[src/rtl/baud_pkg.sv]
// Shared constants and helpers for the fractional-N baud tick generator.
// Increment calculation is done at elaboration time in 64-bit integer math.
package baud_pkg;

  localparam int unsigned DEF_BAUD0 = 9600;
  localparam int unsigned DEF_BAUD1 = 19200;
  localparam int unsigned DEF_BAUD2 = 57600;
  localparam int unsigned DEF_BAUD3 = 115200;

  localparam int RATE_SEL_W = 2;
  typedef logic [RATE_SEL_W-1:0] rate_sel_t;

  // Rounded increment: round(baud * oversample * 2^acc_width / clk_freq).
  function automatic logic [63:0] calc_inc(
    input logic [63:0] clk_freq,
    input logic [63:0] baud,
    input logic [63:0] oversample,
    input logic [63:0] acc_width
  );
    logic [63:0] num;
    num = (baud * oversample) << acc_width;
    return (num + (clk_freq >> 1)) / clk_freq;
  endfunction

endpackage

[src/rtl/baud_acc.sv]
// Fractional phase accumulator: adds inc each enabled cycle and reports the
// carry out of the top bit, which marks one oversample period.
module baud_acc #(
  parameter int ACC_WIDTH = 16
) (
  input  logic                 clk,
  input  logic                 rst_n,
  input  logic                 clr,
  input  logic                 en,
  input  logic [ACC_WIDTH-1:0] inc,
  output logic                 carry
);

  logic [ACC_WIDTH-1:0] r_acc;
  logic [ACC_WIDTH:0]   w_sum;

  assign w_sum = {1'b0, r_acc} + {1'b0, inc};
  // A clear discards the add, so no carry can be reported in that cycle.
  assign carry = en & ~clr & w_sum[ACC_WIDTH];

  always_ff @(posedge clk or negedge rst_n) begin
    if (!rst_n) begin
      r_acc <= '0;
    end else if (clr) begin
      r_acc <= '0;
    end else if (en) begin
      r_acc <= w_sum[ACC_WIDTH-1:0];
    end
  end

endmodule

[src/rtl/baud_tick_gen.sv]
// Baud tick generator top: rate selection, oversample divider and registered
// os/bit/mid strobes driven from the fractional accumulator carry.
module baud_tick_gen
  import baud_pkg::*;
#(
  parameter int unsigned CLK_FREQ   = 25000000,
  parameter int unsigned ACC_WIDTH  = 16,
  parameter int unsigned OVERSAMPLE = 16,
  parameter int unsigned BAUD0      = DEF_BAUD0,
  parameter int unsigned BAUD1      = DEF_BAUD1,
  parameter int unsigned BAUD2      = DEF_BAUD2,
  parameter int unsigned BAUD3      = DEF_BAUD3
) (
  input  logic      clk,
  input  logic      rst_n,
  input  logic      en,
  input  logic      restart,
  input  rate_sel_t rate_sel,
  output logic      os_tick,
  output logic      bit_tick,
  output logic      mid_tick,
  output rate_sel_t rate_q
);

  localparam int CNT_W = $clog2(OVERSAMPLE);
  localparam logic [CNT_W-1:0] CNT_LAST = CNT_W'(OVERSAMPLE - 1);
  localparam logic [CNT_W-1:0] CNT_MID  = CNT_W'(OVERSAMPLE / 2 - 1);
  localparam logic [63:0] INC_LIMIT = 64'd1 << ACC_WIDTH;

  localparam logic [63:0] INC_TAB [4] = '{
    calc_inc(64'(CLK_FREQ), 64'(BAUD0), 64'(OVERSAMPLE), 64'(ACC_WIDTH)),
    calc_inc(64'(CLK_FREQ), 64'(BAUD1), 64'(OVERSAMPLE), 64'(ACC_WIDTH)),
    calc_inc(64'(CLK_FREQ), 64'(BAUD2), 64'(OVERSAMPLE), 64'(ACC_WIDTH)),
    calc_inc(64'(CLK_FREQ), 64'(BAUD3), 64'(OVERSAMPLE), 64'(ACC_WIDTH))
  };

  for (genvar g = 0; g < 4; g++) begin : g_inc_check
    if (INC_TAB[g] < 64'd1 || INC_TAB[g] >= INC_LIMIT) begin : g_bad
      $error("baud_tick_gen: increment for rate %0d out of range", g);
    end
  end

  if (OVERSAMPLE < 4 || (OVERSAMPLE % 2) != 0) begin : g_bad_os
    $error("baud_tick_gen: OVERSAMPLE must be even and at least 4");
  end

  rate_sel_t            r_rate_q;
  logic [CNT_W-1:0]     r_os_cnt;
  logic                 r_os_tick;
  logic                 r_bit_tick;
  logic                 r_mid_tick;
  logic [ACC_WIDTH-1:0] w_inc;
  logic                 w_rate_chg;
  logic                 w_clr;
  logic                 w_carry;

  assign w_inc      = INC_TAB[r_rate_q][ACC_WIDTH-1:0];
  // A rate change is treated as an implicit restart so phase starts clean.
  assign w_rate_chg = (rate_sel != r_rate_q);
  assign w_clr      = w_rate_chg | restart;

  baud_acc #(
    .ACC_WIDTH(ACC_WIDTH)
  ) u_acc (
    .clk  (clk),
    .rst_n(rst_n),
    .clr  (w_clr),
    .en   (en),
    .inc  (w_inc),
    .carry(w_carry)
  );

  always_ff @(posedge clk or negedge rst_n) begin
    if (!rst_n) begin
      r_rate_q   <= '0;
      r_os_cnt   <= '0;
      r_os_tick  <= 1'b0;
      r_bit_tick <= 1'b0;
      r_mid_tick <= 1'b0;
    end else begin
      if (w_rate_chg) begin
        r_rate_q <= rate_sel;
      end
      if (w_clr) begin
        r_os_cnt   <= '0;
        r_os_tick  <= 1'b0;
        r_bit_tick <= 1'b0;
        r_mid_tick <= 1'b0;
      end else if (!en) begin
        r_os_tick  <= 1'b0;
        r_bit_tick <= 1'b0;
        r_mid_tick <= 1'b0;
      end else begin
        r_os_tick  <= w_carry;
        r_bit_tick <= w_carry & (r_os_cnt == CNT_LAST);
        r_mid_tick <= w_carry & (r_os_cnt == CNT_MID);
        if (w_carry) begin
          r_os_cnt <= (r_os_cnt == CNT_LAST) ? '0 : r_os_cnt + CNT_W'(1);
        end
      end
    end
  end

  assign os_tick  = r_os_tick;
  assign bit_tick = r_bit_tick;
  assign mid_tick = r_mid_tick;
  assign rate_q   = r_rate_q;

endmodule

[config.mk]
export PLATFORM = asap7
export DESIGN_NAME = baud_tick_gen
export DESIGN_NICKNAME = d
export VERILOG_FILES = /design/src/rtl/baud_pkg.sv /design/src/rtl/baud_acc.sv /design/src/rtl/baud_tick_gen.sv
export SDC_FILE = /design/constraint.sdc
export NUM_CORES = 1
export LEC_CHECK = 0
export ABC_AREA = 1
export BUFFER_PORTS_ARGS = -buffer_cell BUFx2_ASAP7_75t_R
export CORE_MARGIN = 3
export CORE_UTILIZATION = 55
export CORNER = TC
export CTS_BUF_LIST = BUFx4_ASAP7_75t_R
export DETAILED_ROUTE_END_ITERATION = 6
export PLACE_DENSITY = 0.74
export SLEW_MARGIN = 20
export SYNTH_ARGS = -nofsm -noshare
export SYNTH_HDL_FRONTEND = slang
export SYNTH_SLANG_ARGS = --single-unit
[constraint.sdc]
# times in ps, capacitances in fF
create_clock -name clk -period 410 [get_ports clk]
set_clock_uncertainty 15 [all_clocks]
set_input_delay 0 -clock clk [delete_from_list [all_inputs] [get_ports clk]]
set_output_delay 0 -clock clk [all_outputs]
set_load 5 [all_outputs]
[asap7_excerpts/config.mk]
# Excerpt of asap7/config.mk
# The design's config.mk overrides what is set with ?=.
export DONT_USE_CELLS          = *x1p*_ASAP7* *xp*_ASAP7*
export DONT_USE_CELLS          += SDF* ICG*
export IO_PLACER_H             ?= M4
export IO_PLACER_V             ?= M5
export MIN_ROUTING_LAYER       ?= M2
export MIN_CLK_ROUTING_LAYER   ?= M4
export MAX_ROUTING_LAYER       ?= M7
[asap7_excerpts/tech.lef]
# Excerpt of asap7/lef/asap7_tech_1x_201209.lef
LAYER M1
  TYPE ROUTING ;
  DIRECTION VERTICAL ;
  PITCH 0.036 ;
  WIDTH 0.018 ;
END M1
LAYER M2
  TYPE ROUTING ;
  DIRECTION HORIZONTAL ;
  WIDTH 0.018 ;
  PITCH 0.045 0.036 ;
END M2
LAYER M3
  TYPE ROUTING ;
  DIRECTION VERTICAL ;
  PITCH 0.036 ;
  WIDTH 0.018 ;
END M3
LAYER M4
  TYPE ROUTING ;
  DIRECTION HORIZONTAL ;
  PITCH 0.048 ;
  WIDTH 0.024 ;
END M4
LAYER M5
  TYPE ROUTING ;
  DIRECTION VERTICAL ;
  PITCH 0.048 ;
  WIDTH 0.024 ;
END M5
LAYER M6
  TYPE ROUTING ;
  DIRECTION HORIZONTAL ;
  PITCH 0.064 ;
  WIDTH 0.032 ;
END M6
LAYER M7
  TYPE ROUTING ;
  DIRECTION VERTICAL ;
  PITCH 0.064 ;
  WIDTH 0.032 ;
  TYPE ROUTING ;
  DIRECTION VERTICAL ;
END M7
# Excerpt of asap7/lef/asap7sc7p5t_28_R_1x_220121a.lef
SITE asap7sc7p5t
  CLASS CORE ;
  SIZE 0.054 BY 0.270 ;
END asap7sc7p5t
[asap7_excerpts/setRC.tcl]
# Excerpt of asap7/setRC.tcl
# kohm/um and fF/um, for estimates until the routed wires are extracted.
set_layer_rc -layer M2 -resistance 4.62311E-02 -capacitance 1.84542E-01
set_layer_rc -layer M3 -resistance 3.63251E-02 -capacitance 1.53955E-01
set_layer_rc -layer M4 -resistance 2.03083E-02 -capacitance 1.89434E-01
set_layer_rc -layer M5 -resistance 1.93005E-02 -capacitance 1.71593E-01
set_layer_rc -layer M6 -resistance 1.18619E-02 -capacitance 1.76146E-01
set_layer_rc -layer M7 -resistance 1.25311E-02 -capacitance 1.47030E-01
set_wire_rc -signal -resistance 3.23151E-02 -capacitance 1.73323E-01
set_wire_rc -clock -resistance 5.13971E-02 -capacitance 1.44549E-01
[asap7_excerpts/cells.lib]
/* An excerpt, not the whole library; the values are those that the flow read. It holds, for a
   selection of cell families, the type with the most total area after synthesis of the first run.
   It also covers part of the worst setup path after layout of the first run. Some of that path's
   arcs have their delay table, with only the index points near the path's slews and loads. Where
   several tables fit an arc's edges, the slowest sets its delay; tables that set no delay on this
   path are left out. Further tables are examples, with their first few index points only. All files
   have the units and conditions of the first. Everything else is left out. */
/* asap7/lib/NLDM/asap7sc7p5t_AO_RVT_TT_nldm_211120.lib.gz */
library (asap7sc7p5t_AO_RVT_TT_nldm_211120) {
  delay_model : table_lookup;
  capacitive_load_unit (1,ff);
  leakage_power_unit : "1pW";
  time_unit : "1ps";
  voltage_unit : "1V";
  nom_temperature : 25;
  nom_voltage : 0.7;
  operating_conditions (PVT_0P7V_25C) {
    process : 1;
    temperature : 25;
    voltage : 0.7;
  }
  lu_table_template (delay_template_7x7_x1) {
    variable_1 : input_net_transition;
    variable_2 : total_output_net_capacitance;
  }
  cell (AOI21x1_ASAP7_75t_R) {
    area : 0.11664;
    pin (Y) {
      direction : output;
      function : "(!A1 * !B) + (!A2 * !B)";
      timing () {
        related_pin : "B";
        timing_sense : negative_unate;
        timing_type : combinational;
        when : "(A1 * !A2)";
        cell_rise (delay_template_7x7_x1) {
          index_1 ("20, 40, 80");
          index_2 ("0.36, 0.72");
          values ( \
            "13.0771, 14.8806", \
            "16.8376, 19.17", \
            "21.7051, 24.8988" \
          );
        }
      }
    }
    pin (A1) {
      direction : input;
      capacitance : 1.11252;
      rise_capacitance : 1.09883;
      fall_capacitance : 1.11252;
    }
    pin (A2) {
      direction : input;
      capacitance : 0.963289;
      rise_capacitance : 0.963289;
      fall_capacitance : 0.962465;
    }
    pin (B) {
      direction : input;
      capacitance : 1.13437;
      rise_capacitance : 1.13437;
      fall_capacitance : 1.1324;
    }
  }
}
/* asap7/lib/NLDM/asap7sc7p5t_INVBUF_RVT_TT_nldm_220122.lib.gz */
library (asap7sc7p5t_INVBUF_RVT_TT_nldm_211120) {
  lu_table_template (delay_template_7x7_x1) {
    variable_1 : input_net_transition;
    variable_2 : total_output_net_capacitance;
  }
  cell (BUFx3_ASAP7_75t_R) {
    area : 0.08748;
    pin (Y) {
      direction : output;
      function : "A";
      timing () {
        related_pin : "A";
        timing_sense : positive_unate;
        timing_type : combinational;
        cell_fall (delay_template_7x7_x1) {
          index_1 ("20, 40");
          index_2 ("11.52, 23.04");
          values ( \
            "34.4761, 47.1618", \
            "41.1153, 53.6814" \
          );
        }
      }
    }
    pin (A) {
      direction : input;
      capacitance : 0.62959;
      rise_capacitance : 0.62959;
      fall_capacitance : 0.629566;
    }
  }
}
/* asap7/lib/NLDM/asap7sc7p5t_OA_RVT_TT_nldm_211120.lib.gz */
library (asap7sc7p5t_OA_RVT_TT_nldm_211120) {
  lu_table_template (delay_template_7x7_x1) {
    variable_1 : input_net_transition;
    variable_2 : total_output_net_capacitance;
  }
  power_lut_template (power_template_7x7_x1) {
    variable_1 : input_transition_time;
    variable_2 : total_output_net_capacitance;
  }
  cell (OAI21x1_ASAP7_75t_R) {
    area : 0.11664;
    leakage_power () {
      value : 140.085;
    }
    pin (Y) {
      direction : output;
      function : "(!A1 * !A2) + (!B)";
      timing () {
        related_pin : "A1";
        timing_sense : negative_unate;
        timing_type : combinational;
        cell_rise (delay_template_7x7_x1) {
          index_1 ("10, 20, 40");
          index_2 ("2.88, 5.76, 11.52");
          values ( \
            "20.4185, 31.5702, 53.9106", \
            "23.7343, 34.8714, 57.1136", \
            "30.292, 41.7025, 63.7443" \
          );
        }
      }
      internal_power () {
        related_pin : "B";
        when : "(!A1 * A2)";
        rise_power (power_template_7x7_x1) {
          index_1 ("5, 10, 20");
          index_2 ("0.72, 1.44, 2.88");
          values ( \
            "0.340016, 0.343668, 0.349536", \
            "0.330112, 0.336726, 0.33913", \
            "0.325808, 0.327741, 0.335366" \
          );
        }
      }
    }
    pin (A1) {
      direction : input;
      capacitance : 1.1124;
      rise_capacitance : 1.1124;
      fall_capacitance : 1.09705;
    }
    pin (A2) {
      direction : input;
      capacitance : 0.952497;
      rise_capacitance : 0.952497;
      fall_capacitance : 0.952422;
    }
    pin (B) {
      direction : input;
      capacitance : 1.25069;
      rise_capacitance : 1.24855;
      fall_capacitance : 1.25069;
    }
  }
}
/* asap7/lib/NLDM/asap7sc7p5t_SEQ_RVT_TT_nldm_220123.lib */
library (asap7sc7p5t_SEQ_RVT_TT_nldm_220123) {
  lu_table_template (delay_template_7x7) {
    variable_1 : input_net_transition;
    variable_2 : total_output_net_capacitance;
  }
  power_lut_template (passive_power_template_7x1) {
    variable_1 : input_transition_time;
  }
  cell (DFFASRHQNx1_ASAP7_75t_R) {
    area : 0.37908;
    leakage_power () {
      value : 288.555;
    }
    pin (QN) {
      direction : output;
      function : "IQN";
      timing () {
        related_pin : "CLK";
        timing_sense : non_unate;
        timing_type : rising_edge;
        cell_fall (delay_template_7x7) {
          index_1 ("20, 40, 80");
          index_2 ("0.72, 1.44");
          values ( \
            "57.3852, 63.2169", \
            "63.0432, 68.8819", \
            "71.2421, 77.1001" \
          );
        }
      }
    }
    pin (CLK) {
      direction : input;
      capacitance : 0.462899;
      rise_capacitance : 0.462899;
      fall_capacitance : 0.461096;
      internal_power () {
        when : "(!D * !RESETN * !SETN * !QN)";
        rise_power (passive_power_template_7x1) {
          index_1 ("5, 10");
          values ( \
            "0.267014, 0.264108" \
          );
        }
      }
    }
    pin (D) {
      direction : input;
      capacitance : 0.561679;
      rise_capacitance : 0.561679;
      fall_capacitance : 0.558755;
    }
    pin (RESETN) {
      direction : input;
      capacitance : 0.73979;
      rise_capacitance : 0.73979;
      fall_capacitance : 0.737324;
    }
    pin (SETN) {
      direction : input;
      capacitance : 1.07945;
      rise_capacitance : 1.07724;
      fall_capacitance : 1.07945;
    }
    ff (IQN,IQNN) {
      clear : "!SETN";
      clocked_on : "CLK";
      next_state : "!D";
      preset : "!RESETN";
    }
  }
}
/* asap7/lib/NLDM/asap7sc7p5t_SIMPLE_RVT_TT_nldm_211120.lib.gz */
library (asap7sc7p5t_SIMPLE_RVT_TT_nldm_211120) {
  lu_table_template (delay_template_7x7_x1) {
    variable_1 : input_net_transition;
    variable_2 : total_output_net_capacitance;
  }
  cell (NAND2x1_ASAP7_75t_R) {
    area : 0.08748;
    leakage_power () {
      value : 91.2355;
    }
    pin (Y) {
      direction : output;
      function : "(!A) + (!B)";
    }
    pin (A) {
      direction : input;
      capacitance : 0.990183;
      rise_capacitance : 0.990183;
      fall_capacitance : 0.953971;
    }
    pin (B) {
      direction : input;
      capacitance : 0.990331;
      rise_capacitance : 0.988843;
      fall_capacitance : 0.990331;
    }
  }
  cell (NOR2x1_ASAP7_75t_R) {
    area : 0.08748;
    pin (Y) {
      direction : output;
      function : "(!A * !B)";
      timing () {
        related_pin : "B";
        timing_sense : negative_unate;
        timing_type : combinational;
        cell_fall (delay_template_7x7_x1) {
          index_1 ("20, 40, 80, 160, 320");
          index_2 ("0.72, 1.44, 2.88");
          values ( \
            "11.6821, 14.8341, 19.867", \
            "15.2783, 19.5744, 26.2043", \
            "20.1884, 25.9605, 35.1044", \
            "26.9752, 34.8514, 47.2917", \
            "36.3657, 47.0843, 63.6853" \
          );
        }
      }
    }
    pin (A) {
      direction : input;
      capacitance : 1.00136;
      rise_capacitance : 0.963743;
      fall_capacitance : 1.00136;
    }
    pin (B) {
      direction : input;
      capacitance : 1.01718;
      rise_capacitance : 1.01718;
      fall_capacitance : 1.01471;
    }
  }
  cell (XOR2x2_ASAP7_75t_R) {
    area : 0.16038;
    pin (Y) {
      direction : output;
      function : "(A * !B) + (!A * B)";
      timing () {
        related_pin : "A";
        timing_sense : negative_unate;
        timing_type : combinational;
        when : "B";
        cell_rise (delay_template_7x7_x1) {
          index_1 ("20, 40, 80");
          index_2 ("2.88, 5.76");
          values ( \
            "40.8184, 47.3287", \
            "46.0374, 52.5525", \
            "53.4988, 60.0022" \
          );
        }
      }
    }
    pin (A) {
      direction : input;
      capacitance : 0.920837;
      rise_capacitance : 0.839147;
      fall_capacitance : 0.920837;
    }
    pin (B) {
      direction : input;
      capacitance : 0.972031;
      rise_capacitance : 0.972031;
      fall_capacitance : 0.964337;
    }
  }
}
Cells and area after synthesis of the first run, for the excerpt's cell types
Cells by type
  DFFASRHQNx1: count 25, area of all instances 9.477 µm²
  OAI21x1: count 29, area of all instances 3.383 µm²
  NAND2x1: count 37, area of all instances 3.237 µm²
  NOR2x1: count 33, area of all instances 2.887 µm²
  AOI21x1: count 24, area of all instances 2.799 µm²
  XOR2x2: count 14, area of all instances 2.245 µm²
  other types (26): count 115, area of all instances 10.031 µm²
  total: count 277, area of all instances 34.059 µm²

Cell delays on the worst setup path of the routed design of the first run
Extracted parasitics: loads include the wires, and delays are computed at the effective capacitance, not at the whole load.
Start of the path
  path kind: reg-to-reg
  clock arrival at the launching flip-flop: 54.2 ps
Arc by arc
  DFFASRHQNx1: arc CLK -> QN, edges rise -> fall, wire delay to the input 0.0 ps, input slew 26.7 ps, load capacitance 0.66 fF, cell delay 58.8 ps
  BUFx3: arc A -> Y, edges fall -> fall, wire delay to the input 0.0 ps, input slew 20.2 ps, load capacitance 17.85 fF, cell delay 39.9 ps
  XOR2x2: arc A -> Y, edges fall -> rise, wire delay to the input 3.6 ps, input slew 49.3 ps, load capacitance 4.75 fF, cell delay 51.5 ps
  NOR2x1: arc B -> Y, edges rise -> fall, wire delay to the input 1.0 ps, input slew 28.8 ps, load capacitance 2.35 fF, cell delay 20.5 ps
  OAI21x1: arc A1 -> Y, edges fall -> rise, wire delay to the input 0.1 ps, input slew 26.4 ps, load capacitance 3.15 fF, cell delay 26.8 ps
  NOR2x1: arc B -> Y, edges rise -> fall, wire delay to the input 0.3 ps, input slew 37.0 ps, load capacitance 1.77 fF, cell delay 20.3 ps
  NAND2x1: arc B -> Y, edges fall -> rise, wire delay to the input 0.2 ps, input slew 21.7 ps, load capacitance 1.11 fF, cell delay 15.6 ps
  NOR2x1: arc B -> Y, edges rise -> fall, wire delay to the input 0.1 ps, input slew 20.4 ps, load capacitance 1.05 fF, cell delay 13.2 ps
  OAI21x1: arc A2 -> Y, edges fall -> rise, wire delay to the input 0.1 ps, input slew 16.1 ps, load capacitance 8.60 fF, cell delay 43.4 ps
  NOR2x1: arc B -> Y, edges rise -> fall, wire delay to the input 1.5 ps, input slew 83.5 ps, load capacitance 1.23 fF, cell delay 24.6 ps
  AOI21x1: arc B -> Y, edges fall -> rise, wire delay to the input 0.1 ps, input slew 26.3 ps, load capacitance 0.63 fF, cell delay 15.7 ps
End of the path
  data arrival time: 391.4 ps
  required time: 432.6 ps
  path slack: 41.2 ps

==> results by stage, run 1 <==
Placement:
- Once detailed placement completed, the half-perimeter wirelength came to 508 µm.
- The number of input and output port buffers inserted is 10.
- The number of placed instances, taps included, is between 300 and 400.
- The weighted congestion at the end of routability-driven global placement is 0.573.

Clock network:
- Buffers inserted during clock tree synthesis total 3.
- The root cell of the clock tree is BUFx4_ASAP7_75t_R.
- The clock tree from TritonCTS is built.
- Buffers added to address setup during post-CTS repair amount to 0.
- The maximum buffer depth of the clock tree is 2.
- The number of sinks driven by the clock tree is 25.
- The clock transition at the registers of the reported paths is around 29 ps.
- Clock latency on the worst-skew pair, taken at its later pin, is approximately 54 ps.
- The maximum level of the CTS H-tree is 1.

Synthesis:
- The cell area that synthesis handed to floorplanning was between 30 and 40 µm².
- The average cell area after synthesis is 0.123 µm².
- For this run, the number of Yosys warnings is 1.
- Synthesis produced a netlist whose cell count is approximately 280.
- The synthesized design contains 25 register bits.
- The number of different library cells in the post-synthesis netlist is 32.
- For this run, the register share of the synthesized area comes to 0.278.

STA:
- Measured against its own limit, the worst slew margin works out to 0.658.
- Adding up every negative setup slack in the final design gives 0 ps.
- Based on the critical path, the design can be clocked at up to 2710 MHz.
- After layout, the minimum clock period comes to between 300 and 400 ps.
- The slew at the pin with the worst max-slew slack is about 110 ps.
- The final worst-path cycle share is 0.900.
- The final hold violation count came to 1.
- The count of pins over their slew limit is 0.
- The number of setup violations in the final report is 0.
- The tightest hold margin is -1.38 ps.
- Setup repair after global routing left no endpoint under its margin.

Pwr:
- The power density over the cells is between 3000 and 4000 nW/µm².
- The completed layout was analyzed and its total power is roughly 0.13 mW.
- For this design the static power due to leakage is 28.6 nW.
- IR analysis of the VDD net gives a maximum drop of 1.70 mV.

Route:
- The number of nets still failing antenna checks after routing is 0.
- The number of DRC markers in iteration 0 is 51.
- Dividing the detail-routed wire length by the instance count gives roughly 1.6 µm.
- The final layout contains routed wiring with a total length of between 600 and 700 µm.
- The via density per instance is approximately 6.2.
- The remaining design rule violation count is 0.
- The routed via count is ~2400.
- Before antenna repair, the detailed router went through 4 iterations.

Global route:
- Entering global routing, the biggest net connects 26 pins.
- For this run, the total global-route usage over all layers was measured as 0.0403.
- The via count of the first global-routing pass is roughly 2200.
- The first global-routing pass estimated 1040 µm of wire.
- Summed over all layers, the global routing overflow is 0.

Flow run:
- The number of max-cap violations is 0.

Floorplan:
- The total I/O pin count is 11.
- The floorplan step set the die width to 13.9 µm.
- The floorplan step defined a core boundary enclosing 59.2 µm².
- The die area is around 190 µm².
- The number of standard-cell rows in the floorplan is 28.
- The height of the die is ~14 µm.
- The initial core utilization is 0.575.

Cells and area:
- The area added between synthesis and finish is 14.1%.
- The post-route core utilization is 0.657.
- For this run, the number of standard cells in the final layout without fillers is slightly below 400.
- The library cell used most frequently in the layout, excluding fill and tap cells, is INVx1_ASAP7_75t_R.
- Leaving out fill and tap cells, the most frequent cells in the layout are INVx1_ASAP7_75t_R (46), NAND2x1_ASAP7_75t_R (37), NOR2x1_ASAP7_75t_R (33), BUFx2_ASAP7_75t_R (30), OAI21x1_ASAP7_75t_R (29).
- The post-layout net count is approximately 340.
- In the final layout, the share of cells above drive strength 1 is 0.249.
- The antenna diode count is 0.

Critical path:
- The first element of the critical path is rate_q[0]$_DFFE_PN0P_.
- The number of cells on the worst reg-to-reg path is 10.
- The worst setup path is captured at a register.
- The critical setup path kind is register to register.
- The worst-case register-to-register setup slack is just over 40 ps.
- The maximum fanout along the worst path is 15.
- Data on the critical path is required at its endpoint by 433 ps.
- The capture point of the worst reg-to-reg path is r_os_cnt[0]$_DFFE_PN0P_.
- The worst setup path is launched from a register.
- STA puts the critical path data arrival time at just under 400 ps.
- In this run the critical register-to-register path is launched from rate_q[0]$_DFFE_PN0P_.

Hold path:
- In this run the most critical hold path is launched from en.
- The type of the worst min-delay path is input pin to register.
- The endpoint of the worst hold path is u_acc.r_acc[13]$_DFFE_PN0P_.
- The worst hold path depth is 6.

Status:
- The flow ran to the end, but the final reports show violations.
- The checks that failed: negative hold slack.
-- stage by stage --
stage	hold WS, ps	worst slack [ps]	cell area (µm²)
floorplan	-36.2	77.4	35.1
global placement	-6.73	46.5	37.0
detailed placement	-6.81	41.4	37.0
CTS	0.900	43.8	38.9
global route	3.94	27.9	38.9
finish	-1.38	41.2	38.9
-- layout make-up --
cell class	instances	area (µm²)
clock buffers	4	0.408
fillers	330	20.3
inverters	48	2.19
multi-input cells	195	21.4
flip-flops and latches	25	9.48
well taps	56	1.63
tie cells	25	1.09
repair buffers	36	2.71
-- critical path, cell delays in order (launching register included) --
cell and delay, ps:
DFFASRHQNx1_ASAP7_75t_R 59, BUFx3_ASAP7_75t_R 40, XOR2x2_ASAP7_75t_R 52, NOR2x1_ASAP7_75t_R 20, OAI21x1_ASAP7_75t_R 27, NOR2x1_ASAP7_75t_R 20
NAND2x1_ASAP7_75t_R 16, NOR2x1_ASAP7_75t_R 13, OAI21x1_ASAP7_75t_R 43, NOR2x1_ASAP7_75t_R 25, AOI21x1_ASAP7_75t_R 16
-- worst max-delay path by stage --
stage,cells after the start,end
6_report,10,r_os_cnt[0]$_DFFE_PN0P_
5_1_grt,10,u_acc.r_acc[10]$_DFFE_PN0P_
4_1_cts,10,r_os_cnt[0]$_DFFE_PN0P_
3_5_place_dp,10,r_os_cnt[0]$_DFFE_PN0P_
3_3_place_gp,10,r_os_cnt[0]$_DFFE_PN0P_
2_1_floorplan,11,r_os_cnt[0]$_DFFE_PN0P_
-- cells in the mapped netlist --
master                   count  share of area
DFFASRHQNx1_ASAP7_75t_R     25           0.28
FAx1_ASAP7_75t_R             1         0.0060
AND4x1_ASAP7_75t_R           1         0.0030
AOI211x1_ASAP7_75t_R         1         0.0051
BUFx12f_ASAP7_75t_R          1         0.0077
AND2x2_ASAP7_75t_R          18          0.046
AND3x1_ASAP7_75t_R           1         0.0026
TIEHIx1_ASAP7_75t_R          1         0.0013
NOR2x1_ASAP7_75t_R          33          0.085
AND2x4_ASAP7_75t_R           1         0.0043
XNOR2x2_ASAP7_75t_R          2         0.0094
XOR2x2_ASAP7_75t_R          14          0.066
AO21x1_ASAP7_75t_R           8          0.021
OAI22x1_ASAP7_75t_R          3          0.013
OR3x1_ASAP7_75t_R            3         0.0077
AOI21x1_ASAP7_75t_R         24          0.082
NOR3x1_ASAP7_75t_R           2         0.0094
OA21x2_ASAP7_75t_R           1         0.0030
XNOR2x1_ASAP7_75t_R          2          0.010
OAI21x1_ASAP7_75t_R         29          0.099
NOR2x2_ASAP7_75t_R           1         0.0043
INVx4_ASAP7_75t_R            2         0.0051
BUFx6f_ASAP7_75t_R           3          0.013
AO32x1_ASAP7_75t_R           1         0.0034
INVx1_ASAP7_75t_R           46          0.059
AO22x1_ASAP7_75t_R           2         0.0077
OA211x2_ASAP7_75t_R          1         0.0034
NAND2x1_ASAP7_75t_R         37          0.095
BUFx2_ASAP7_75t_R            4         0.0086
MAJx2_ASAP7_75t_R            1         0.0039
NAND3x1_ASAP7_75t_R          6          0.028
NAND2x2_ASAP7_75t_R          2         0.0086
-- logic make-up after synthesis --
family / Yosys count / share of synthesized area
AO/OA/AOI/OAI: 70 / 0.238
AND/OR/NAND/NOR: 105 / 0.294
other: 1 / 0.00128
XOR/XNOR: 18 / 0.0856
adder cells (fa/ha/maj): 2 / 0.00985
buffers and inverters: 56 / 0.0933
flip-flops: 25 / 0.278
-- flip-flops by register name, indices dropped and copies added (netlist names) --
signal,cells
u_acc.r_acc,16
r_os_cnt,4
rate_q,2
bit_tick,1
mid_tick,1
os_tick,1
-- where the power goes --
part / switching [mW] / total [mW] / internal (mW)
Combinational: 0.0290 / 0.0456 / 0.0166
Clock: 0.0226 / 0.0402 / 0.0177
Sequential: 0.00126 / 0.0437 / 0.0425
Total: 0.0528 / 0.130 / 0.0767
-- timing repair --
| action | CTS | global route |
|---|---|---|
| resized for setup | 0 | 0 |
| endpoints found under the hold margin | 38 | 0 |
| hold buffers | 20 | 0 |
-- layer usage --
metal,GRT usage,vias to the layer above,routed length [µm]
M7,0,-,0
M6,0,0,0
M5,0.00681,0,9
M4,0.0138,10,64
M3,0.0818,118,307
M2,0.0918,1349,248
M1,-,950,-
(Power assumes the default switching activity.)
==> run 2: changes to the inputs <==
--- a/config.mk
+++ b/config.mk
@@ -7,6 +7,7 @@
 export LEC_CHECK = 0
 export ABC_AREA = 1
 export BUFFER_PORTS_ARGS = -buffer_cell BUFx2_ASAP7_75t_R
+export CORE_ASPECT_RATIO = 0.7
 export CORE_MARGIN = 3
 export CORE_UTILIZATION = 55
 export CORNER = TC
==> results by stage, run 2 (same netlist as run 1, synthesis figures left out) <==
Cells and area:
- The post-layout net count is 340 (was 341).
- The area added between synthesis and finish was 13.2% (was 14.1%).
- The antenna diode count is 0 (unchanged).
- The number of filler instances in the final layout is 323 (was 330).
- The cell area after layout was 38.6 µm² (was 38.9 µm²).
- The post-route core utilization is 0.665 (was 0.657).
- The proportion of layout cells with a drive suffix above 1 came to 0.247 (was 0.249).
- The number of flip-flops in the largest register came to 16 (unchanged).
- The most frequent standard cell in the layout excluding fill and tap cells is INVx1_ASAP7_75t_R (unchanged).
- Commonest cells after routing, fill and taps aside: INVx1_ASAP7_75t_R (46), NAND2x1_ASAP7_75t_R (37), NOR2x1_ASAP7_75t_R (33), BUFx2_ASAP7_75t_R (30), OAI21x1_ASAP7_75t_R (29) (unchanged).
- The largest register by flop count is u_acc.r_acc (unchanged).

Placement:
- The number of input and output port buffers inserted is 10 (unchanged).
- The instance area at placement is 36.7 µm² (was 37.0 µm²).
- The final HPWL from detailed placement came to 526 µm (was 508 µm).
- The weighted congestion at the end of routability-driven global placement was 0.595 (was 0.573).

Route:
- The routed wirelength normalized by instance count was 1.73 µm (was 1.62 µm).
- The via density per instance is 6.34 (was 6.24).
- The number of DRC markers in iteration 0 is 28 (was 51).
- The detailed-router iteration count before antenna repair is 2 (was 4).
- The number of nets still failing antenna checks after routing is 0 (unchanged).
- The remaining design rule violation count is 0 (unchanged).
- The routed length on M3 is 283 µm (was 307 µm).
- The routed length on M2 is 287 µm (was 248 µm).
- The wire length on M4 is 73 µm (was 64 µm).
- The routed via count is 2395 (was 2427).
- The aggregate routed wire length is 654 µm (was 629 µm).

Floorplan:
- The initial core utilization was 0.587 (was 0.575).
- The number of standard-cell rows in the floorplan is 23 (was 28).
- The die area is 194 µm² (was 192 µm²).
- The height of the die is 12.6 µm (was 13.9 µm).
- The core region area came to 58.0 µm² (was 59.2 µm²).
- The horizontal extent of the die was 15.4 µm (was 13.9 µm).
- The total I/O pin count is 11 (unchanged).

Clock network:
- The maximum buffer depth of the clock tree is 2 (unchanged).
- The source-to-sink clock delay at the later pin of the worst-skew pair is 58 ps (was 54 ps).
- The clock transition at the registers of the reported paths is 32 ps (was 29 ps).
- The maximum level of the CTS H-tree is 1 (unchanged).
- The root cell of the clock tree is BUFx4_ASAP7_75t_R (unchanged).
- The number of buffers created by CTS is 3 (unchanged).
- The number of gates resized after cts is 0 (unchanged).
- The clock tree from TritonCTS is built (unchanged).
- The number of sinks driven by the clock tree is 25 (unchanged).

Pwr:
- The sum of internal, switching and leakage power was 0.127 mW (was 0.130 mW).
- The power density over the cells is 3300 nW/µm² (was 3330 nW/µm²).
- The largest voltage drop on the vdd net was 2.08 mV (was 1.70 mV).
- The leakage power is 28.6 nW (about the same).

Global route:
- The total routing usage reported by global routing was 0.0405 (was 0.0403).
- The sum of overflow across all layers after global routing is 0 (unchanged).
- The first-pass GRT wire length is 1050 µm (was 1040 µm).
- The maximum number of pins on one net before global-route repair is 26 (unchanged).
- The via count of the first global-routing pass is 2130 (was 2227).

Critical path:
- The critical path launch point type is a register (unchanged).
- The maximum fanout along the worst path is 11 (was 15).
- The critical setup path kind is register to register (unchanged).
- The required time at the endpoint of the critical path was 437 ps (was 433 ps).
- The arrival time of data at the critical path endpoint came to 414 ps (was 391 ps).
- The kind of end point of the critical path is a register (unchanged).

STA:
- The count of pins over their slew limit is 0 (unchanged).
- The time the final worst path needs with I/O delays and setup is 387 ps (was 369 ps).
- The worst slew slack as a fraction of its limit is 0.629 (was 0.658).
- Setup repair after global routing missed its margin: false (unchanged).
- The maximum achievable frequency was 2590 MHz (was 2710 MHz).
- The slew at the pin with the worst max-slew slack is 119 ps (was 110 ps).
- The number of setup violations in the final report is 0 (unchanged).
- The aggregate negative setup slack is 0 ps (unchanged).
- The final worst-path cycle share was 0.943 (was 0.900).
- The final hold violation count is 0 (was 1).

Hold path:
- The type of the worst min-delay path is input pin to asynchronous set/reset pin (was input pin to register).

Status:
- Outcome: completed (was finished, violations left).

Flow run:
- The number of max-cap violations was 0 (unchanged).
[run 2: cell count changes in the layout (fill, tap and decap cells not counted)]
cell                before  now
BUFx3_ASAP7_75t_R        6    3
BUFx6f_ASAP7_75t_R       0    2
BUFx4_ASAP7_75t_R        4    3
INVx2_ASAP7_75t_R        0    1
[run 2: final timing paths]
path	start	endpoint	slack, ps	depth (start not counted)
min reg2reg	u_acc.r_acc[15]$_DFFE_PN0P_	u_acc.r_acc[15]$_DFFE_PN0P_	45	1
min in group clk	en	u_acc.r_acc[9]$_DFFE_PN0P_	3	6
max	rate_q[1]$_DFFE_PN0P_	r_os_cnt[0]$_DFFE_PN0P_	23	10
max reg2reg	rate_q[1]$_DFFE_PN0P_	r_os_cnt[0]$_DFFE_PN0P_	23	10
max in group asynchronous	rst_n	u_acc.r_acc[3]$_DFFE_PN0P_	344	5
min	rst_n	u_acc.r_acc[6]$_DFFE_PN0P_	0.6	5
[run 2: cell type report]
class,instances,area (µm²),share of cell area
Clock buffer,3,0.306,0.00794
Clock inverter,1,0.0583,0.00151
Inverter,48,2.19,0.0567
Multi-Input combinational cell,195,21.4,0.554
Sequential cell,25,9.48,0.246
Tap cell,46,1.34,0.0348
Tie cell,25,1.09,0.0284
Timing Repair Buffer,35,2.74,0.0711
[run 2: through the flow]
step | hold slack (ps) | worst slack [ps] | instances
2_1_floorplan | -36.2 | 77.4 | 301
5_1_grt | 3.72 | 14.3 | 378
3_3_place_gp | -7.47 | 32.7 | 354
3_5_place_dp | -7.36 | 24.0 | 354
6_report | 0.628 | 23.2 | 378
4_1_cts | 5.15 | 27.6 | 378
[run 2: report_power, final]
group	internal, mW	leakage, nW	switching [mW]
clock network	0.0140	0.409	0.0238
registers	0.0424	3.61	0.00153
logic	0.0167	24.6	0.0287
total	0.0732	28.6	0.0540
[run 2: what timing repair did]
action,CTS,global route
setup buffers,0,0
setup endpoints to repair,0,0
endpoints found under the hold margin,37,0
hold buffers,20,0
[run 2: worst max-delay path, cell delays in order, from the launching register on]
cell	delay (ps)
DFFASRHQNx1_ASAP7_75t_R	85
BUFx6f_ASAP7_75t_R	37
XOR2x2_ASAP7_75t_R	46
NOR2x1_ASAP7_75t_R	20
OAI21x1_ASAP7_75t_R	27
NOR2x1_ASAP7_75t_R	21
NAND2x1_ASAP7_75t_R	16
NOR2x1_ASAP7_75t_R	13
OAI21x1_ASAP7_75t_R	45
NOR2x1_ASAP7_75t_R	26
AOI21x1_ASAP7_75t_R	16
[run 2: metal layers]
layer / part of all wire / GRT usage
M2: 0.44 / 0.104
M3: 0.43 / 0.0692
M4: 0.11 / 0.0160
M5: 0.014 / 0.00729
M6: 0 / 0
M7: 0 / 0
==> run 3: changes to the inputs <==
--- a/config.mk
+++ b/config.mk
@@ -17,4 +17,6 @@
 export SLEW_MARGIN = 20
 export SYNTH_ARGS = -nofsm -noshare
 export SYNTH_HDL_FRONTEND = slang
+export SYNTH_HIERARCHICAL = 1
+export SYNTH_MINIMUM_KEEP_SIZE = 0
 export SYNTH_SLANG_ARGS = --single-unit
==> results by stage, run 3 <==
Pwr:
- The sum of internal, switching and leakage power is 0.146 mW (was 0.127 mW).
- The largest voltage drop on the vdd net came to 1.76 mV (was 2.08 mV).
- The leakage power is 33.2 nW (was 28.6 nW).
- The power density over the cells is 3280 nW/µm² (was 3300 nW/µm²).

Synthesis:
- The post-synthesis cell area was 37.8 µm² (was 34.1 µm²).
- The most used standard cell by instance count after synthesis is INVx1_ASAP7_75t_R (unchanged).
- The predominant post-synthesis flop cell is DFFASRHQNx1_ASAP7_75t_R (unchanged).
- The number of synthesized register bits is 25 (unchanged).
- The sequential share of the synthesized area is 0.251 (was 0.278).
- The area fraction of the dominant cell type after synthesis is 0.251 (was 0.278).
- The share of synthesized registers carrying an async set or reset was 1.00 (unchanged).
- Main area contributors after synthesis: DFFASRHQNx1_ASAP7_75t_R (25%), NAND2x1_ASAP7_75t_R (13%), OAI21x1_ASAP7_75t_R (11%) (was DFFASRHQNx1_ASAP7_75t_R (28%), OAI21x1_ASAP7_75t_R (9.9%), NAND2x1_ASAP7_75t_R (9.5%)).
- The number of different library cells in the post-synthesis netlist is 33 (was 32).
- The top cell type by total area after synthesis is DFFASRHQNx1_ASAP7_75t_R (unchanged).
- The number of warning messages in the yosys log is 33 (was 1).
- The average cell area after synthesis is 0.117 µm² (was 0.123 µm²).
- The synthesized netlist cell count came to 323 (was 277).
- Post-synth top cells: INVx1_ASAP7_75t_R (63), NAND2x1_ASAP7_75t_R (54), NOR2x1_ASAP7_75t_R (39) (was INVx1_ASAP7_75t_R (46), NAND2x1_ASAP7_75t_R (37), NOR2x1_ASAP7_75t_R (33)).

Critical path:
- The arrival time of data at the critical path endpoint is 427 ps (was 414 ps).
- The kind of end point of the critical path is a register (unchanged).
- List of cells traversed by the critical path: AND2x4 -> INVx4 -> NAND2x2 -> XOR2x2 -> NOR2x2 -> INVx3 -> NOR2x2 -> INVx3 -> OAI21x1 -> NAND2x1 -> AOI21x1 -> NAND2x2 -> NOR2x1 -> XOR2x2 -> NOR2x2 (was BUFx6f -> XOR2x2 -> NOR2x1 -> OAI21x1 -> NOR2x1 -> NAND2x1 -> NOR2x1 -> OAI21x1 -> NOR2x1 -> AOI21x1).
- The startpoint of the worst-slack reg-to-reg timing path is rate_q[0]$_DFFE_PN0P_ (was rate_q[1]$_DFFE_PN0P_).
- The number of cells on the worst reg-to-reg path is 15 (was 10).
- The critical path launch point type was a register (unchanged).
- The worst-path cell with the longest stage delay is DFFASRHQNx1_ASAP7_75t_R (unchanged).
- The most prevalent standard cell on the critical path is NOR2x2_ASAP7_75t_R (was NOR2x1_ASAP7_75t_R).
- The delay of the slowest cell on the worst path is 84 ps (was 85 ps).
- The required time at the endpoint of the critical path was 440 ps (was 437 ps).
- The worst-case register-to-register setup slack is 13 ps (was 23 ps).
- The critical setup path kind is register to register (unchanged).
- The capture point of the worst reg-to-reg path is r_os_cnt[1]$_DFFE_PN0P_ (was r_os_cnt[0]$_DFFE_PN0P_).
- The maximum fanout along the worst path is 5 (was 11).

Route:
- The wire length on M4 came to 64 µm (was 73 µm).
- The via density per instance is 5.88 (was 6.34).
- The number of DRC markers in iteration 0 is 30 (was 28).
- The remaining design rule violation count is 0 (unchanged).
- The routed wirelength normalized by instance count is 1.53 µm (was 1.73 µm).
- The detailed-router iteration count before antenna repair is 2 (unchanged).
- The routed via count is 2640 (was 2395).
- The aggregate routed wire length is 688 µm (was 654 µm).
- The routed length on M3 is 313 µm (was 283 µm).
- The number of nets still failing antenna checks after routing is 0 (unchanged).
- The routed length on M2 came to 303 µm (was 287 µm).

Placement:
- The final HPWL from detailed placement is 564 µm (was 526 µm).
- The setup slack at placement is 3.18 ps (was 24.0 ps).
- The count of placed standard cells including taps is 422 (was 354).
- The weighted congestion at the end of routability-driven global placement is 0.549 (was 0.595).
- The instance area at placement is 42.2 µm² (was 36.7 µm²).
- The number of input and output port buffers inserted is 10 (unchanged).

Flow run:
- The number of max-cap violations is 0 (unchanged).

Cells and area:
- The most frequent standard cell in the layout excluding fill and tap cells is INVx1_ASAP7_75t_R (unchanged).
- The largest register by flop count is u_acc/r_acc (was u_acc.r_acc).
- The cell area after layout came to 44.6 µm² (was 38.6 µm²).
- The post-route core utilization was 0.700 (was 0.665).
- The number of flip-flops in the largest register was 16 (unchanged).
- The sequential cell area is 9.48 µm² (unchanged).
- Commonest cells after routing, fill and taps aside: INVx1_ASAP7_75t_R (57), NAND2x1_ASAP7_75t_R (50), NOR2x1_ASAP7_75t_R (38), OAI21x1_ASAP7_75t_R (35), BUFx2_ASAP7_75t_R (28) (was INVx1_ASAP7_75t_R (46), NAND2x1_ASAP7_75t_R (37), NOR2x1_ASAP7_75t_R (33), BUFx2_ASAP7_75t_R (30), OAI21x1_ASAP7_75t_R (29)).
- The area added between synthesis and finish is 18.0% (was 13.2%).
- The post-layout net count is 409 (was 340).
- The combined area of the multi-input logic cells is 24.7 µm² (was 21.4 µm²).
- The non-filler instance count after layout came to 449 (was 378).
- The number of filler instances in the final layout is 373 (was 323).
- The proportion of layout cells with a drive suffix above 1 is 0.272 (was 0.247).
- The antenna diode count is 0 (unchanged).

Global route:
- The first-pass GRT wire length was 1110 µm (was 1050 µm).
- The total routing usage reported by global routing was 0.0413 (was 0.0405).
- The via count of the first global-routing pass is 2433 (was 2130).
- The sum of overflow across all layers after global routing is 0 (unchanged).
- The maximum number of pins on one net before global-route repair is 26 (unchanged).

STA:
- The final hold violation count is 0 (unchanged).
- The final worst-path cycle share came to 0.968 (was 0.943).
- The aggregate negative setup slack came to 0 ps (unchanged).
- The maximum achievable frequency is 2520 MHz (was 2590 MHz).
- The worst setup margin is 13.0 ps (was 23.2 ps).
- The time the final worst path needs with I/O delays and setup is 397 ps (was 387 ps).
- The slew at the pin with the worst max-slew slack is 115 ps (was 119 ps).
- The tightest hold margin is 3.62 ps (was 0.628 ps).
- The worst slew slack as a fraction of its limit is 0.641 (was 0.629).
- The count of pins over their slew limit came to 0 (unchanged).
- The number of setup violations in the final report is 0 (unchanged).

Floorplan:
- The number of standard-cell rows in the floorplan is 24 (was 23).
- The horizontal extent of the die is 15.9 µm (was 15.4 µm).
- The initial core utilization came to 0.593 (was 0.587).
- The height of the die was 12.9 µm (was 12.6 µm).
- The die area is 206 µm² (was 194 µm²).
- The core region area is 63.7 µm² (was 58.0 µm²).
- The total I/O pin count is 11 (unchanged).

Clock network:
- The source-to-sink clock delay at the later pin of the worst-skew pair is 57 ps (was 58 ps).
- The maximum buffer depth of the clock tree is 2 (unchanged).
- The clock transition at the registers of the reported paths came to 33 ps (was 32 ps).
- The number of sinks driven by the clock tree was 25 (unchanged).
- The clock tree from TritonCTS is built (unchanged).
- The number of buffers created by CTS is 3 (unchanged).
- The maximum level of the CTS H-tree is 1 (unchanged).
- The root cell of the clock tree is BUFx4_ASAP7_75t_R (unchanged).

Status:
- Outcome: completed (unchanged).

Hold path:
- The type of the worst min-delay path is input pin to asynchronous set/reset pin (unchanged).
[run 3: cell count changes after synthesis, sizes merged, moves of 3 or more]
| cell | before | now |
|---|---|---|
| NOR2 | 34 | 46 |
| AND2 | 19 | 8 |
| OR2 | 0 | 3 |
| NOR3 | 2 | 5 |
| NAND2 | 39 | 59 |
| AOI21 | 24 | 21 |
| AO32 | 1 | 4 |
| OAI21 | 29 | 35 |
| INV | 48 | 70 |
| NAND3 | 6 | 2 |
| AO21 | 8 | 5 |
[run 3: how the worst max path moves through the flow]
stage                                     start                      end  depth (start not counted)
final                     rate_q[0]$_DFFE_PN0P_  r_os_cnt[1]$_DFFE_PN0P_                         15
after detailed placement  rate_q[0]$_DFFE_PN0P_  r_os_cnt[2]$_DFFE_PN0P_                         15
after global routing      rate_q[0]$_DFFE_PN0P_  r_os_cnt[1]$_DFFE_PN0P_                         15
after floorplan           rate_q[0]$_DFFE_PN0P_  r_os_cnt[2]$_DFFE_PN0P_                         16
after global placement    rate_q[0]$_DFFE_PN0P_  r_os_cnt[2]$_DFFE_PN0P_                         15
after CTS                 rate_q[0]$_DFFE_PN0P_  r_os_cnt[2]$_DFFE_PN0P_                         15
[run 3: final cells by class]
cell class	count	area share
timing repair buffer	43	0.0765
sequential	25	0.213
tie	41	0.0402
tap	48	0.0314
multi-input combinational	218	0.555
inverter	70	0.0749
clock inverter	1	0.00262
clock buffer	3	0.00687
[run 3: cells by family after synthesis]
| group | Yosys count | synth area share |
|---|---|---|
| xor+xnor | 19 | 0.0815 |
| buf+inv | 77 | 0.100 |
| fa+ha+maj | 1 | 0.00541 |
| compound gates | 74 | 0.230 |
| simple gates | 124 | 0.329 |
| other cells | 3 | 0.00347 |
| flops | 25 | 0.251 |
[run 3: repair_timing]
item	CTS	global route
setup buffers	0	5
endpoints found under the setup margin	0	5
hold endpoints to repair	43	0
resized for setup	0	5
hold buffers	18	0
[run 3: metal layers]
| layer | share of wire | global-route usage | vias to the layer above |
|---|---|---|---|
| M2 | 0.44 | 0.105 | 1438 |
| M7 | 0 | 0 | - |
| M6 | 0 | 0 | 0 |
| M5 | 0.0087 | 0.00453 | 2 |
| M3 | 0.45 | 0.0761 | 93 |
| M4 | 0.093 | 0.0133 | 12 |
| M1 | - | - | 1095 |
[run 3: power breakdown]
group | switching, mW | internal [mW]
logic | 0.0375 | 0.0214
registers | 0.00204 | 0.0434
clock network | 0.0265 | 0.0152
total | 0.0661 | 0.0800
[run 3: worst max-delay path: cells and delay by family (launching register included)]
| kind | cells | cell delay (ps) |
|---|---|---|
| buf+inv | 3 | 35 |
| simple gates | 8 | 146 |
| compound gates | 2 | 30 |
| flops | 1 | 84 |
| xor+xnor | 2 | 74 |
